<file path="src/rtl/sddr_init_seq_if.sv">
// sddr_init_seq_if: control-register write port between the init sequencer and the DDR controller.
interface sddr_init_seq_if;
   logic        valid;
   logic [15:0] address;
   logic [31:0] data;
   logic        write;
   logic        ack;
   modport master (output valid, address, data, write, input ack);
   modport slave  (input valid, address, data, write, output ack);
endinterface

</file>
<file path="src/rtl/sddr_init_seq.sv">
// sddr_init_seq: DDR3 power-up/MRS/ZQCL sequencer driving the controller's register port.
// Define SDDR_INIT_ZQCL_EN to issue ZQCL after the MR0 MRS.
module sddr_init_seq #(
   parameter int          BANK_BITS = 3,
   parameter logic [15:0] MR0       = 16'h0000,
   parameter logic [15:0] MR1       = 16'h0000,
   parameter logic [15:0] MR2       = 16'h0000,
   parameter logic [15:0] MR3       = 16'h0000,
   parameter int          T_RESET   = 20000,
   parameter int          T_CKE     = 50000,
   parameter int          T_XPR     = 30,
   parameter int          T_MRD     = 4,
   parameter int          T_MOD     = 12,
   parameter int          T_ZQINIT  = 512
) (
   input  logic           cpu_clock_i,
   input  logic           cpu_reset_n_i,
   input  logic           restart_i,
   sddr_init_seq_if.master ctrl_cmd,
   output logic           init_busy_o,
   output logic           init_done_o
);
   typedef enum logic [3:0] {
      S_RST, S_REL, S_CKE, S_NOP, S_MR_ADDR, S_MR_CMD, S_ZQ_ADDR, S_ZQ_CMD, S_RUN, S_DONE
   } state_t;
`ifdef SDDR_INIT_ZQCL_EN
   localparam state_t S_AFTER_MR = S_ZQ_ADDR;
`else
   localparam state_t S_AFTER_MR = S_RUN;
`endif
   localparam logic [15:0] A_RST  = 16'h0000;
   localparam logic [15:0] A_CMD  = 16'h0004;
   localparam logic [15:0] A_ADDR = 16'h0008;
   localparam logic [31:0] W_RST  = 32'h0000_0000;
   localparam logic [31:0] W_REL  = 32'h0000_0003;
   localparam logic [31:0] W_CKE  = 32'h0000_0023;
   localparam logic [31:0] W_RUN  = 32'h0000_002B;
   localparam logic [31:0] C_NOP  = 32'h0000_0007;
   localparam logic [31:0] C_MRS  = 32'h0000_0000;
   localparam logic [31:0] C_ZQCL = 32'h0000_0006;
   localparam logic [31:0] W_ZQA  = 32'h0000_0400;

   state_t                r_state, w_state, w_next;
   logic [31:0]           r_cnt, w_cnt, w_wait, w_data;
   logic [15:0]           w_addr, w_mr;
   logic [1:0]            r_idx, w_idx;
   logic [BANK_BITS-1:0]  w_bank;
   logic                  r_valid, w_valid, r_busy, w_busy, r_done, w_done, w_accept;

   // MRS order is MR2, MR3, MR1, MR0; bank number follows the register number
   always_comb begin
      w_bank = BANK_BITS'(r_idx == 2'd0 ? 2 : r_idx == 2'd1 ? 3 : r_idx == 2'd2 ? 1 : 0);
      w_mr   = r_idx == 2'd0 ? MR2 : r_idx == 2'd1 ? MR3 : r_idx == 2'd2 ? MR1 : MR0;
      w_addr = A_RST;
      w_data = '0;
      w_wait = '0;
      w_next = S_DONE;
      case (r_state)
         S_RST:     begin w_data = W_RST; w_wait = 32'(T_RESET); w_next = S_REL; end
         S_REL:     begin w_data = W_REL; w_wait = 32'(T_CKE); w_next = S_CKE; end
         S_CKE:     begin w_data = W_CKE; w_next = S_NOP; end
         S_NOP:     begin w_addr = A_CMD; w_data = C_NOP; w_wait = 32'(T_XPR); w_next = S_MR_ADDR; end
         S_MR_ADDR: begin
            w_addr = A_ADDR;
            w_data = {w_bank, {(16-BANK_BITS){1'b0}}, w_mr};
            w_next = S_MR_CMD;
         end
         S_MR_CMD:  begin
            w_addr = A_CMD;
            w_data = C_MRS;
            w_wait = r_idx == 2'd3 ? 32'(T_MOD) : 32'(T_MRD);
            w_next = r_idx == 2'd3 ? S_AFTER_MR : S_MR_ADDR;
         end
         S_ZQ_ADDR: begin w_addr = A_ADDR; w_data = W_ZQA; w_next = S_ZQ_CMD; end
         S_ZQ_CMD:  begin w_addr = A_CMD; w_data = C_ZQCL; w_wait = 32'(T_ZQINIT); w_next = S_RUN; end
         S_RUN:     begin w_data = W_RUN; w_next = S_DONE; end
         default:   w_next = S_DONE;
      endcase
      w_accept = r_valid & ctrl_cmd.ack;
      w_state  = r_state;
      w_cnt    = r_cnt == '0 ? '0 : r_cnt - 32'd1;
      w_idx    = r_idx;
      w_valid  = r_valid;
      w_done   = r_done;
      // valid re-arms on the edge the counter reaches 0, so a wait of T costs exactly T edges
      if (w_accept) begin
         w_state = w_next;
         w_cnt   = w_wait;
         w_idx   = r_state == S_MR_CMD ? r_idx + 2'd1 : r_idx;
         w_valid = w_wait == '0 && w_next != S_DONE;
         w_done  = w_next == S_DONE;
      end else if (r_state == S_DONE) begin
         w_state = restart_i ? S_RST : S_DONE;
         w_done  = !restart_i;
      end else if (!r_valid && r_cnt <= 32'd1) begin
         w_valid = 1'b1;
      end
      w_busy = w_state != S_DONE;
   end

   always_ff @(posedge cpu_clock_i or negedge cpu_reset_n_i) begin
      if (!cpu_reset_n_i) begin
         r_state <= S_RST;
         r_cnt   <= '0;
         r_idx   <= '0;
         r_valid <= 1'b0;
         r_busy  <= 1'b0;
         r_done  <= 1'b0;
      end else begin
         r_state <= w_state;
         r_cnt   <= w_cnt;
         r_idx   <= w_idx;
         r_valid <= w_valid;
         r_busy  <= w_busy;
         r_done  <= w_done;
      end
   end

   assign ctrl_cmd.valid   = r_valid;
   assign ctrl_cmd.write   = r_valid;
   assign ctrl_cmd.address = w_addr;
   assign ctrl_cmd.data    = w_data;
   assign init_busy_o      = r_busy;
   assign init_done_o      = r_done;
endmodule

</file>
<file path="src/flat_wrapper.sv">
// flat-port wrapper written by rule: the top's interface ports become plain ports
module sddr_init_seq_flat 
#(
   parameter int          BANK_BITS = 3,
   parameter logic [15:0] MR0       = 16'h0000,
   parameter logic [15:0] MR1       = 16'h0000,
   parameter logic [15:0] MR2       = 16'h0000,
   parameter logic [15:0] MR3       = 16'h0000,
   parameter int          T_RESET   = 20000,
   parameter int          T_CKE     = 50000,
   parameter int          T_XPR     = 30,
   parameter int          T_MRD     = 4,
   parameter int          T_MOD     = 12,
   parameter int          T_ZQINIT  = 512
)
  (cpu_clock_i, cpu_reset_n_i, restart_i, init_busy_o, init_done_o, ctrl_cmd_valid, ctrl_cmd_address, ctrl_cmd_data, ctrl_cmd_write, ctrl_cmd_ack);
  sddr_init_seq_if ctrl_cmd_i ();
  input  logic cpu_clock_i;
  input  logic cpu_reset_n_i;
  input  logic restart_i;
  output logic init_busy_o;
  output logic init_done_o;
  output wire logic [$bits(ctrl_cmd_i.valid)-1:0] ctrl_cmd_valid;
  output wire logic [$bits(ctrl_cmd_i.address)-1:0] ctrl_cmd_address;
  output wire logic [$bits(ctrl_cmd_i.data)-1:0] ctrl_cmd_data;
  output wire logic [$bits(ctrl_cmd_i.write)-1:0] ctrl_cmd_write;
  input wire logic [$bits(ctrl_cmd_i.ack)-1:0] ctrl_cmd_ack;
  assign ctrl_cmd_valid = ctrl_cmd_i.valid;
  assign ctrl_cmd_address = ctrl_cmd_i.address;
  assign ctrl_cmd_data = ctrl_cmd_i.data;
  assign ctrl_cmd_write = ctrl_cmd_i.write;
  assign ctrl_cmd_i.ack = ctrl_cmd_ack;
  sddr_init_seq #(.BANK_BITS(BANK_BITS), .MR0(MR0), .MR1(MR1), .MR2(MR2), .MR3(MR3), .T_RESET(T_RESET), .T_CKE(T_CKE), .T_XPR(T_XPR), .T_MRD(T_MRD), .T_MOD(T_MOD), .T_ZQINIT(T_ZQINIT)) u_core (.cpu_clock_i(cpu_clock_i), .cpu_reset_n_i(cpu_reset_n_i), .restart_i(restart_i), .ctrl_cmd(ctrl_cmd_i), .init_busy_o(init_busy_o), .init_done_o(init_done_o));
endmodule
</file>
<file path="config.mk">
export PLATFORM = ihp-sg13g2
export DESIGN_NAME = sddr_init_seq_flat
export DESIGN_NICKNAME = d
export VERILOG_FILES = /design/src/rtl/sddr_init_seq_if.sv /design/src/rtl/sddr_init_seq.sv /design/src/flat_wrapper.sv
export SDC_FILE = /design/constraint.sdc
export NUM_CORES = 1
export LEC_CHECK = 0
export ABC_CLOCK_PERIOD_IN_PS = 1600
export BUFFER_PORTS_ARGS = -buffer_cell sg13g2_buf_2
export CAP_MARGIN = 20
export CELL_PAD_IN_SITES_DETAIL_PLACEMENT = 1
export CELL_PAD_IN_SITES_GLOBAL_PLACEMENT = 1
export CORE_UTILIZATION = 43
export DETAILED_ROUTE_END_ITERATION = 16
export PLACE_DENSITY_LB_ADDON = 0.1
export SLEW_MARGIN = 25
export SYNTH_ARGS = -nofsm -noshare
export SYNTH_HDL_FRONTEND = slang
export SYNTH_SLANG_ARGS = --single-unit
</file>
<file path="constraint.sdc">
create_clock -name cpu_clock_i -period 1.6 [get_ports cpu_clock_i]
set_input_delay 0.16 -clock cpu_clock_i [delete_from_list [all_inputs] [get_ports cpu_clock_i]]
set_output_delay 0.16 -clock cpu_clock_i [all_outputs]
set_load 0.01 [all_outputs]
</file>
* Word-level counts from Yosys, hierarchy flattened *
Cells that the tools add are included.
Widths: inputs -> output; s select.

word-level totals
  input bits = 4
  bits in registers = 41
  logic and storage cells = 59
  output and inout bits = 52

operators by class
  add/subtract/negate cells = 2
  equal/unequal tests = 16
  mux-type cells = 19
  reduce and logical (&&, ||, !) cells = 14
  magnitude comparators = 1
  bitwise logic cells = 1

operators with widths
  kind                   number
  $pmux 32 s7            1
  $pmux 32 s5            1
  $logic_not 32->1       2
  $mux 32                2
  $le 32x1->1 const B    1
  $pmux 4 s8             1
  $sub 32x1->32 const B  1
  $mux 4                 5
  $eq 4x3->1 const B     4
  $eq 4x4->1 const B     3
  $eq 4x2->1 const B     2
  $ne 4x4->1 const B     2
  $pmux 4 s2             1
  $mux 1                 6
  $mux 3                 2
  $eq 2x2->1 const B     2
  $eq 4x1->1 const B     1
  $logic_not 4->1        1
  $reduce_and 2->1       2
  $reduce_bool 2->1      2
  $reduce_or 3->1        1
  $add 2x1->2 const B    1
  $eq 2x1->1 const B     1
  $logic_and 1x1->1      2
  other kinds (5)        6

* Depth between registers and ports, before layout *
Gate-level depths: netlist of the first run.

  depth after elaboration = 6
  mapped depth = 7

* Least setup slack after synthesis of the first run *
Ideal clock, no wire load.

  path kind = reg2reg
  from = register u_core.r_cnt[0]
  to = register u_core.r_cnt[10]
  buffers on the path = 2
  slack = 0.276 ns
  setup time = 0.123 ns
  data required time = 1.477 ns
  arrival = 1.201 ns
  cell stages (with the launch flop) = 8
  cells stage by stage = dfrbpq_1 nor4_2 and3_1 buf_1 nand2b_2 o21ai_1 buf_2 o21ai_1

between the ends
  cells in the longest elaborated chain, start to end = 3
  elaborated cells between the ends (all ways) = 4

ends and longest elaborated chain
  element                                                   RTL line              RTL
  start, declared                                           sddr_init_seq.sv:44   logic [31:0] r_cnt, w_cnt, w_wait, w_data;
  start signal, assigned                                    sddr_init_seq.sv:111  r_cnt <= w_cnt;
  $sub 32x1->32 / $logic_not 32->1 (equally long branches)  sddr_init_seq.sv:81   w_cnt = r_cnt == '0 ? '0 : r_cnt - 32'd1;
  $mux 32 (*)                                               sddr_init_seq.sv:81
  $mux 32 (*)                                               sddr_init_seq.sv:86   if (w_accept) begin
  named net u_core.w_cnt[10]                                sddr_init_seq.sv:44

The timed path passes the listed nets; every way through them passes the cells marked *.
A chain may end at the register's enable or synchronous reset.

* Worst setup path in the final report of the first run *
  from = register u_core.r_cnt[8]
  to = register u_core.r_cnt[11]

Same word-level chain as after synthesis.

==> metrics.md, run 1 <==
| Metric | Value |
|---|---|
| Largest stage delay, worst path | `220 ps` |
| Die Height | `134.8 um` |
| Row cnt | `26` |
| Synth area leader | `dfrbpq_1` |
| Int Power | `0.002657 W` |
| Area delta synth->final | `9.907%` |
| Mapped Avg Cell Area | `14.83 um2` |
| Clock network power share | `12.0%` |
| Drt first pass iters | `4` |
| Ys Warns | `1` |
| Max-fanout violation count | `0` |
| Crit path kind | `reg2reg` |
| Register area share after synthesis | `46.87%` |
| Final Max Slew Viols | `0` |
| Synth unique cells | `29` |
| WP data required | `1710 ps` |
| Setup ws final | `203.3 ps` |
| Final Hold Vio Count | `0` |
| CTS Hold Bufs | `0` |
| Port Buffer Count | `17` |
| Slowest CP cell | `dfrbpq_1` |
| Hold Crit Class | `in2async` |
| Skew final | `6.481 ps` |
| GR Util All Layers | `6.643%` |
| # IOs | `56` |
| Max cap viols | `0` |
| Crit path DAT | `1510 ps` |
| Max clock buf depth | `2` |
| P_leak | `299.9 nW` |
| CTS Buf Count | `9` |
| Max Clk Rate | `0.7160 GHz` |
| Peak supply drop | `0.005207 V` |
| Antenna Nets Post-Route | `0` |
| Filler cells | `701` |
| Most frequent cell after synthesis | `buf_1` |
| Psw | `0.001209 W` |
| Final HPWL from detailed placement | `6.442 mm` |
| Metal2 Routed Length | `4.757 mm` |
| Metal3 routed WL | `3.406 mm` |
| Final min period | `1397 ps` |
| RSZ-0062 raised after global routing | `false` |
| DR vias | `1919` |
| Core box area | `0.009765 mm2` |
| Register share of total power | `54.4%` |
| Pwr dens | `820.7 mW/mm2` |
| Post-DR vias/cell | `5.711` |
| Post-route clock period utilization | `87.29%` |
| Place WS | `101.9 ps` |
| Crit Path Max Fanout | `6` |
| Clk pin slew, worst setup/hold paths | `40 ps` |
| Yosys reg bits | `41` |
| Synth top area cells | `dfrbpq_1 47%, buf_1 8.1%, o21ai_1 6.6%` |
| Diode count | `0` |
| TritonCTS sink count | `41` |
| Routed length on Metal4 | `86 um` |
| Critical Path, Cell by Cell | `nor4_2 -> nand4_1 -> nand2b_2 -> o21ai_1 -> buf_2 -> buf_1 -> o21ai_1` |
| Crit start category | `register` |
| Post-Route WL | `8.252 mm` |
| Total gr overflow | `0` |
| Routed wire per std cell | `24.56 um` |
| Pin count of the biggest net entering global routing | `9` |
| Clock root buffer master | `buf_4` |
| Status | `finished clean` |
| Initial Util | `43.89%` |
| Headroom to the max-slew limit | `87.81%` |
| Worst-margin pin slew | `305.6 ps` |
| Largest delay share family, worst path | `simple AND/OR/NAND/NOR gates` |
| CP most frequent cell | `o21ai_1` |
| Chip width | `134.8 um` |
| Layout cell share with drive strength beyond 1 | `9.524%` |
| Primary FF master, synth | `dfrbpq_1` |
| Buf+Inv Stages, Crit Path | `2` |
| First-pass GRT wire length | `13.44 mm` |
| # H-tree levels | `3` |
| Number of global-route vias before repair | `2091` |
| Final setup TNS | `0 ps` |
| Initial antenna violation count | `0` |
| Post-Syn Instances | `289` |
| Final setup fails | `0` |
| Cell area after synthesis | `0.004286 mm2` |
| Endpoint class of the critical path | `register` |
| # nets final | `335` |
| Switching Share | `31.27%` |
| Routability cong. | `0.5085` |
| Number of remaining DRC errors | `0` |
| Die area | `0.01818 mm2` |
| Worst-Skew Late Latency | `230 ps` |
| CTS tree | `done` |
| Synth top area share | `46.87%` |
| DR iter-0 viols | `140` |
| TAP cells | `0` |
| Comb power frac | `33.6%` |
| Commonest cells in the netlist | `48 x buf_1, 41 x dfrbpq_1, 31 x o21ai_1, 28 x nand2_1, 25 x nor2_1` |
-- state kept, by name, summed over array words and instances, names as in the netlist --
signal                 count
u_core.r_state             4
u_core.r_idx               2
u_core.init_done_o         1
u_core.ctrl_cmd.valid      1
u_core.r_cnt              32
u_core.init_busy_o         1
-- worst register-to-register path: stages, from the launching register on --
cell and delay [ps]:
dfrbpq_1 220, nor4_2 210, nand4_1 160, nand2b_2 190, o21ai_1 120, buf_2 130, buf_1 150, o21ai_1 90
-- metal layers --
metal	track usage [%]	up-vias	share of wire (%)
Metal2	17.20	868	58
Metal4	0	2	1.0
Metal3	10.19	19	41
Metal1	-	1030	-
Metal5	0	-	0.024
-- power by group through the flow --
| stage | logic, W | registers, W | clock network (W) |
|---|---|---|---|
| global route | 0.00148 | 0.00214 | 0.000535 |
| CTS | 0.00130 | 0.00210 | 0.000488 |
| detailed placement | 0.00129 | 0.00212 | 0 |
| finish | 0.00130 | 0.00210 | 0.000464 |
| global placement | 0.00128 | 0.00211 | 0 |
| floorplan | 0.000940 | 0.00205 | 0 |
-- path summary, 6_finish.rpt --
path / startpoint / endpoint / slack [ps] / depth (start not counted)
setup reg to reg: u_core.r_cnt[8] / u_core.r_cnt[11] / 200 / 7
setup / recovery: u_core.r_cnt[8] / u_core.r_cnt[11] / 200 / 7
max in group asynchronous: cpu_reset_n_i / u_core.r_cnt[30] / 980 / 3
min in group cpu_clock_i: restart_i / u_core.init_done_o / 180 / 4
hold reg to reg: u_core.r_cnt[31] / u_core.r_cnt[31] / 300 / 2
hold / removal: cpu_reset_n_i / u_core.r_cnt[5] / 140 / 1
-- layout make-up --
type	instances	area (um2)	area share (%)
Sequential cell	41	2009	42.64
Multi-Input combinational cell	190	1865	39.60
Timing Repair Buffer	44	353.8	7.512
Tie cell	38	275.8	5.855
Clock buffer	9	130.6	2.774
Clock inverter	7	38.10	0.8089
Inverter	7	38.10	0.8089
-- per-stage QoR --
| step | std cells | total power [W] | area [um2] | hold slack [ps] | util [%] |
|---|---|---|---|---|---|
| finish | 336 | 0.003866 | 4710 | 140.8 | 48.23 |
| floorplan | 326 | 0.002991 | 4554 | 257.0 | - |
| global placement | 318 | 0.003394 | 4525 | 271.9 | 46.34 |
| detailed placement | 318 | 0.003412 | 4525 | 283.1 | 46.34 |
| CTS | 334 | 0.003890 | 4694 | 133.6 | 48.07 |
| global route | 336 | 0.004151 | 4710 | 121.2 | 48.23 |
-- cells in the final DEF, fill, tap and decap left out, types with 3 or more instances in the layout --
| cell | instances |
|---|---|
| a21oi_1 | 14 |
| buf_4 | 9 |
| nand2_1 | 28 |
| nand3_1 | 7 |
| and2_1 | 5 |
| nor3_1 | 17 |
| inv_1 | 14 |
| dfrbpq_1 | 41 |
| a21o_1 | 3 |
| nor4_1 | 9 |
| nor2_1 | 25 |
| buf_1 | 25 |
| xnor2_1 | 10 |
| nand3b_1 | 3 |
| nor4_2 | 3 |
| buf_2 | 19 |
| nor2b_1 | 5 |
| xor2_1 | 9 |
| nand2b_1 | 6 |
| tielo | 38 |
| o21ai_1 | 31 |
-- logic make-up (layout without fill, tap and decap cells) --
logic type / after synthesis / after routing / synth area share, %
AOI/OAI and AO/OA: 50 / 50 / 10.92
xor gates and xnor gates: 19 / 19 / 6.435
buffers and inverters: 57 / 67 / 9.441
DFF: 41 / 41 / 46.87
muxes: 2 / 2 / 0.8468
other: 1 / 38 / 0.1694
and+or+nand+nor: 119 / 119 / 25.32
-- repair_timing --
| action | CTS | global route |
|---|---|---|
| hold endpoints to repair | 0 | 0 |
| resized for setup | 0 | 0 |
| setup endpoints to repair | 0 | 12 |
| setup buffers | 0 | 2 |
(Power assumes the default switching activity.)
==> inputs of run 2 (changes only) <==
Settings changed: BUFFER_PORTS_ARGS -buffer_cell sg13g2_buf_2 to -buffer_cell sg13g2_buf_4.
==> run 2 against run 1 <==
Compared with the run above: via count down 1.4%; power up 2.1%; sequential share of layout area decreased by 0.76 points; flip-flop and latch count stayed put; first-iteration DRC count down 13%; register-to-register slack got worse by 50 ps; final cell count down 0.30%; critical path depth shrank 1; setup slack worse by 47 ps; count of clock-buffer cells in the layout did not move; non-clock buffer count decreased by 1; maximum frequency is 3.2% lower; critical path type unchanged; largest cell class unchanged; largest power group unchanged.
==> metrics.md, run 2 (synthesis gave the netlist of run 1 again) <==
| Metric | Value |
|---|---|
| Status | `finished clean` |
| Max reg flops | `32 (unchanged)` |
| Endpoint class of the critical path | `register` |
| Drt first pass iters | `4 (unchanged)` |
| Crit path from | `u_core.r_cnt[0]` |
| Hold Crit Class | `in2async` |
| Pwr dens | `823.1 mW/mm2 (+0.29%)` |
| Final setup TNS | `0 ps (unchanged)` |
| Diode count | `0 (unchanged)` |
| Max clock buf depth | `2 (unchanged)` |
| Post-DR vias/cell | `5.648 (-1.1%)` |
| Psw | `0.001228 W (+1.6%)` |
| R2r setup slk | `160 ps (-50 ps)` |
| First-pass GRT wire length | `13.51 mm (+0.54%)` |
| # H-tree levels | `3 (unchanged)` |
| Core box area | `0.009765 mm2 (unchanged)` |
| Largest stage delay, worst path | `280 ps (+60 ps)` |
| DR iter-0 viols | `122 (-13%)` |
| Final setup fails | `0 (unchanged)` |
| Most crowded layer after global routing | `Metal2` |
| Row cnt | `26 (unchanged)` |
| Max Clk Rate | `0.6928 GHz (-3.2%)` |
| CTS resizes | `0 (unchanged)` |
| Worst-margin pin slew | `308.4 ps (+2.767 ps)` |
| # IOs | `56 (unchanged)` |
| GR Util All Layers | `6.620% (-0.023 points)` |
| RSZ-0062 raised after global routing | `false` |
| CTS Buf Count | `9 (unchanged)` |
| Total gr overflow | `0 (unchanged)` |
| DR vias | `1892 (-1.4%)` |
| Port Buffer Count | `17 (unchanged)` |
| Max-fanout violation count | `0 (unchanged)` |
| Initial Util | `43.89% (unchanged)` |
| Crit path kind | `reg2reg` |
| Die area | `0.01818 mm2 (unchanged)` |
| Skew final | `7.823 ps (+1.342 ps)` |
| Grt Metal3 use | `9.871% (-0.32 points)` |
| Chip width | `134.8 um (unchanged)` |
| Worst r2r src | `u_core.r_cnt[0]` |
| Layout cell share with drive strength beyond 1 | `9.552% (+0.028 points)` |
| Register share of total power | `53.4% (-1.0 points)` |
| TAP cells | `0 (unchanged)` |
| Reg with most FFs | `u_core.r_cnt` |
| Peak supply drop | `0.004518 V (-13%)` |
| Post-CTS setup buffer count | `0 (unchanged)` |
| Routed wire per std cell | `25.07 um (+2.1%)` |
| Antenna Nets Post-Route | `0 (unchanged)` |
| Int Power | `0.002719 W (+2.3%)` |
| Top Registers | `u_core.r_cnt (32), u_core.r_state (4), u_core.r_idx (2)` |
| Number of remaining DRC errors | `0 (unchanged)` |
| TritonCTS sink count | `41 (unchanged)` |
| Clock root buffer master | `buf_4` |
| Routability cong. | `0.5078 (-0.14%)` |
| Crit Path Max Fanout | `6 (unchanged)` |
| Switching Share | `31.12% (-0.15 points)` |
| Number of global-route vias before repair | `2088 (-0.14%)` |
| Worst setup path endpoint | `u_core.r_cnt[14]` |
| CTS tree | `done` |
| Area delta synth->final | `11.90%` |
| Pin count of the biggest net entering global routing | `9 (unchanged)` |
| Most frequent cells in the layout | `41 x dfrbpq_1, 38 x tielo, 31 x o21ai_1` |
| Metal4 Use GR | `0.3127% (+0.31 points)` |
| Comb power frac | `34.7% (+1.1 points)` |
| Slowest CP cell | `nand3_1` |
| R2R cell count | `6 (-1)` |
| Max cap viols | `0 (unchanged)` |
| Reg-to-Reg End | `u_core.r_cnt[14]` |
| Crit start category | `register` |
| CTS Hold Bufs | `0 (unchanged)` |
| Most common cell after layout, fill and taps aside | `dfrbpq_1` |
| P_leak | `300.6 nW (+0.24%)` |
| Post-Route WL | `8.399 mm (+1.8%)` |
| Crit path DAT | `1540 ps (+30 ps)` |
| Post-route clock period utilization | `90.21% (+2.9 points)` |
| Clock network power share | `11.9% (about the same)` |
| Final min period | `1443 ps (+46.66 ps)` |
| Initial antenna violation count | `0 (unchanged)` |
| Final Total Pwr | `0.003947 W (+2.1%)` |
| Final Hold Vio Count | `0 (unchanged)` |
| Final Max Slew Viols | `0 (unchanged)` |
| Final HPWL from detailed placement | `6.613 mm (+2.6%)` |
| Critical Path, Cell by Cell | `nor4_2 -> buf_1 -> nand3_1 -> or3_1 -> xor2_1 -> o21ai_1` |
| Worst-Skew Late Latency | `230 ps (about the same)` |
| Clk pin slew, worst setup/hold paths | `40 ps (about the same)` |
| Die Height | `134.8 um (unchanged)` |
| # nets final | `334 (-0.30%)` |
| GR Util Metal2 | `17.20% (unchanged)` |
| WP data required | `1700 ps (about the same)` |
| Headroom to the max-slew limit | `87.70% (-0.11 points)` |
[run 2: cell types whose count changed in the layout (fill, tap and decap cells not counted)]
cell	before	now
buf_1	25	24
buf_2	19	2
buf_4	9	26
[run 2: how the worst min path moves through the flow]
stage / start / to / slack, ps / cells after the start
after floorplan: cpu_reset_n_i / u_core.ctrl_cmd.valid / 260 / 0
after global placement: u_core.r_cnt[31] / u_core.r_cnt[31] / 270 / 2
after detailed placement: u_core.init_done_o / u_core.init_done_o / 290 / 2
after CTS: cpu_reset_n_i / u_core.r_cnt[12] / 150 / 1
after global routing: cpu_reset_n_i / u_core.r_cnt[12] / 130 / 1
final: cpu_reset_n_i / u_core.r_cnt[12] / 150 / 1
[run 2: cell type report]
class / instances / area (um2)
inverter: 7 / 38.10
tie: 38 / 275.8
timing repair buffer: 43 / 439.1
clock buffer: 9 / 130.6
sequential: 41 / 2009
clock inverter: 7 / 38.10
fill: 690 / 4970
multi-input combinational: 190 / 1865
[run 2: through the flow]
step | hold WS [ps] | util (%) | cell area, um2 | worst slack [ps] | cells
after global routing | 134.9 | 49.11 | 4795 | 17.19 | 335
after CTS | 146.6 | 49.11 | 4795 | 129.9 | 335
after detailed placement | 292.6 | 47.38 | 4627 | 149.4 | 319
after global placement | 273.1 | 47.38 | 4627 | 167.9 | 319
after floorplan | 257.0 | - | 4554 | 275.7 | 326
final | 152.8 | 49.11 | 4795 | 156.7 | 335
[run 2: power groups by stage]
stage / registers [W] / logic (W) / clock network, W
floorplan: 0.00205 / 0.000940 / 0
global placement: 0.00211 / 0.00136 / 0
detailed placement: 0.00213 / 0.00137 / 0
CTS: 0.00211 / 0.00138 / 0.000485
global route: 0.00215 / 0.00153 / 0.000530
finish: 0.00211 / 0.00137 / 0.000469
[run 2: layer usage]
metal   wire length [um]  vias to the layer above
Metal5                 0                        -
Metal4               102                        0
Metal3              3459                       10
Metal2              4838                      858
Metal1                 -                     1024
[run 2: critical path, delay by kind of cell, from the launching register on]
kind                      cells  cell delay [ps]
AOI/OAI and AO/OA             1               80
buffers and inverters         1              180
xor gates and xnor gates      1              120
and+or+nand+nor               3              700
DFF                           1              230
==> inputs of run 3 (changes only) <==
Settings changed: SETUP_SLACK_MARGIN from default to 0.5.
==> run 3 against run 2 <==
Compared with the run above: setup slack better by 200 ps; count of clock-buffer cells in the layout stayed put; combinational power rose by 66%.
==> metrics.md, run 3 (synthesis gave the netlist of run 1 again) <==
| Metric | Value |
|---|---|
| Die area | `0.01818 mm2 (unchanged)` |
| DR iter-0 viols | `167 (+37%)` |
| Crit start category | `register` |
| Area delta synth->final | `35.14%` |
| Register share of total power | `43.8% (-9.6 points)` |
| DR vias | `2237 (+18%)` |
| Final core occ | `59.31% (+10 points)` |
| P_leak | `246.4 nW (-18%)` |
| Number of global-route vias before repair | `2295 (+9.9%)` |
| CTS tree | `done` |
| Core box area | `0.009765 mm2 (unchanged)` |
| Clock root buffer master | `buf_4` |
| Drt first pass iters | `4 (unchanged)` |
| Post-DR vias/cell | `5.765 (+2.1%)` |
| Status | `finished clean` |
| Reg with most FFs | `u_core.r_cnt` |
| Slowest CP cell | `dfrbpq_2` |
| Final HPWL from detailed placement | `6.613 mm (about the same)` |
| Routability cong. | `0.4930 (-2.9%)` |
| Antenna Nets Post-Route | `0 (unchanged)` |
| Max Clk Rate | `0.8047 GHz (+16%)` |
| Int Power | `0.003322 W (+22%)` |
| Final Hold Vio Count | `0 (unchanged)` |
| Layout cell share with drive strength beyond 1 | `28.61% (+19 points)` |
| TAP cells | `0 (unchanged)` |
| Pwr dens | `845.9 mW/mm2 (+2.8%)` |
| Filler cells | `658 (-4.6%)` |
| Die Height | `134.8 um (unchanged)` |
| Max-fanout violation count | `0 (unchanged)` |
| Top Registers | `u_core.r_cnt (32), u_core.r_state (4), u_core.r_idx (2)` |
| Final setup TNS | `0 ps (unchanged)` |
| Worst-Skew Late Latency | `240 ps (about the same)` |
| # nets final | `387 (+16%)` |
| Psw | `0.001577 W (+28%)` |
| Comb power frac | `46.4% (+12 points)` |
| Crit path DAT | `1350 ps (-190 ps)` |
| R2R cell count | `8 (+2)` |
| Switching Share | `32.19% (+1.1 points)` |
| CTS Buf Count | `9 (unchanged)` |
| Post-Route WL | `10.77 mm (+28%)` |
| First-pass GRT wire length | `15.31 mm (+13%)` |
| # IOs | `56 (unchanged)` |
| # H-tree levels | `3 (unchanged)` |
| TritonCTS sink count | `41 (unchanged)` |
| Chip width | `134.8 um (unchanged)` |
| Row cnt | `26 (unchanged)` |
| Pin count of the biggest net entering global routing | `9 (unchanged)` |
| Final Max Slew Viols | `0 (unchanged)` |
| Post-route clock period utilization | `77.67% (-13 points)` |
| Most common cell after layout, fill and taps aside | `buf_1` |
| Initial Util | `43.89% (unchanged)` |
| Hold Crit Class | `in2async` |
| Crit Path Max Fanout | `8 (+2)` |
| Total placed cells including tap cells | `318 (-0.31%)` |
| Port Buffer Count | `17 (unchanged)` |
| Worst-margin pin slew | `275.2 ps (-33.24 ps)` |
| Total gr overflow | `0 (unchanged)` |
| CTS Hold Bufs | `0 (unchanged)` |
| CP most frequent cell | `o21ai_1` |
| Final min period | `1243 ps (-200.6 ps)` |
| Max clock buf depth | `2 (unchanged)` |
| Initial antenna violation count | `0 (unchanged)` |
| Final setup fails | `0 (unchanged)` |
| Routed wire per std cell | `27.76 um (+11%)` |
| Most frequent cells in the layout | `47 x buf_1, 38 x tielo, 31 x o21ai_1` |
| Headroom to the max-slew limit | `89.03% (+1.3 points)` |
| Critical Path, Cell by Cell | `nor4_2 -> buf_2 -> and3_2 -> nand2b_2 -> o21ai_1 -> buf_4 -> buf_16 -> o21ai_1` |
| Max reg flops | `32 (unchanged)` |
| Crit path kind | `reg2reg` |
| GR Util All Layers | `7.747% (+1.1 points)` |
| Largest stage delay, worst path | `200 ps (-80 ps)` |
| Diode count | `0 (unchanged)` |
| Endpoint class of the critical path | `register` |
| Peak supply drop | `0.004694 V (+3.9%)` |
| RSZ-0062 raised after global routing | `true` |
| Max cap viols | `0 (unchanged)` |
| Clock network power share | `9.8% (-2.1 points)` |
| Number of remaining DRC errors | `0 (unchanged)` |
| Final cell count without fillers | `388 (+16%)` |
| Skew final | `10.56 ps (+2.734 ps)` |
| Clk pin slew, worst setup/hold paths | `50 ps (about the same)` |
| WP data required | `1710 ps (about the same)` |
==> run 3: cell count changes in the layout (fill, tap and decap cells not counted), moves of 6 or more <==
| cell | before | now |
|---|---|---|
| buf_1 | 24 | 47 |
| buf_8 | 0 | 17 |
| dfrbpq_1 | 41 | 27 |
| dfrbpq_2 | 0 | 14 |
| buf_2 | 2 | 14 |
| nor4_1 | 9 | 1 |
| nor4_2 | 3 | 11 |
| nor3_1 | 17 | 10 |
| nor3_2 | 0 | 7 |
| a21oi_1 | 14 | 8 |
| a21oi_2 | 0 | 6 |
==> run 3: through the flow <==
step                setup slack [ps]  power, W  hold slack, ps  cell area (um2)
floorplan                      294.8  0.003004           257.0             4558
global placement               245.4  0.003474           276.1             4621
detailed placement             150.8  0.003494           280.8             4621
CTS                            391.3  0.004473           135.8             5401
global route                   283.4  0.005177           118.6             5792
finish                         357.2  0.004899           141.0             5792
==> run 3: final cells by class <==
type	instances	area, um2	area share (%)
timing repair buffer	96	1192	20.58
inverter	7	45.36	0.7832
sequential	41	2034	35.12
multi-input combinational	190	2076	35.84
tie	38	275.8	4.762
clock inverter	7	38.10	0.6579
clock buffer	9	130.6	2.256
==> run 3: power by group through the flow <==
stage	Sequential (W)	Combinational (W)	Clock, W
3_3_place_gp	0.00212	0.00136	0
2_1_floorplan	0.00205	0.000950	0
3_5_place_dp	0.00213	0.00137	0
6_report	0.00214	0.00228	0.000479
4_1_cts	0.00213	0.00185	0.000492
5_1_grt	0.00218	0.00247	0.000534
==> run 3: path summary, 6_finish.rpt <==
path	start	endpoint	slack, ps
min in group cpu_clock_i	restart_i	u_core.init_done_o	210
max	u_core.r_cnt[2]	u_core.r_cnt[5]	360
max in group asynchronous	cpu_reset_n_i	u_core.r_cnt[11]	1080
min	cpu_reset_n_i	u_core.r_cnt[18]	140
max reg2reg	u_core.r_cnt[2]	u_core.r_cnt[5]	360
min reg2reg	u_core.r_cnt[31]	u_core.r_cnt[31]	300
==> run 3: timing repair <==
action | 4_1_cts | 5_1_grt
setup buffers | 37 | 17
setup endpoints to repair | 45 | 44
cloned | 0 | 0
hold endpoints to repair | 0 | 0
pin swaps | 29 | 18
gates resized for setup | 58 | 35
==> run 3: per-layer routing <==
| layer | wire, um | part of all wire, % | global-route usage, % | vias to the layer above |
|---|---|---|---|---|
| Metal3 | 4078 | 38 | 11.38 | 49 |
| Metal4 | 264 | 2.5 | 0 | 0 |
| Metal1 | - | - | - | 1132 |
| Metal2 | 6429 | 60 | 20.72 | 1056 |
| Metal5 | 0 | 0 | 0 | - |
==> run 3: worst max-delay path, delay by kind of cell (launching register included) <==
kind	cells	cell delay [ps]
AOI/OAI and AO/OA	2	180
and+or+nand+nor	3	350
buffers and inverters	3	390
DFF	1	200
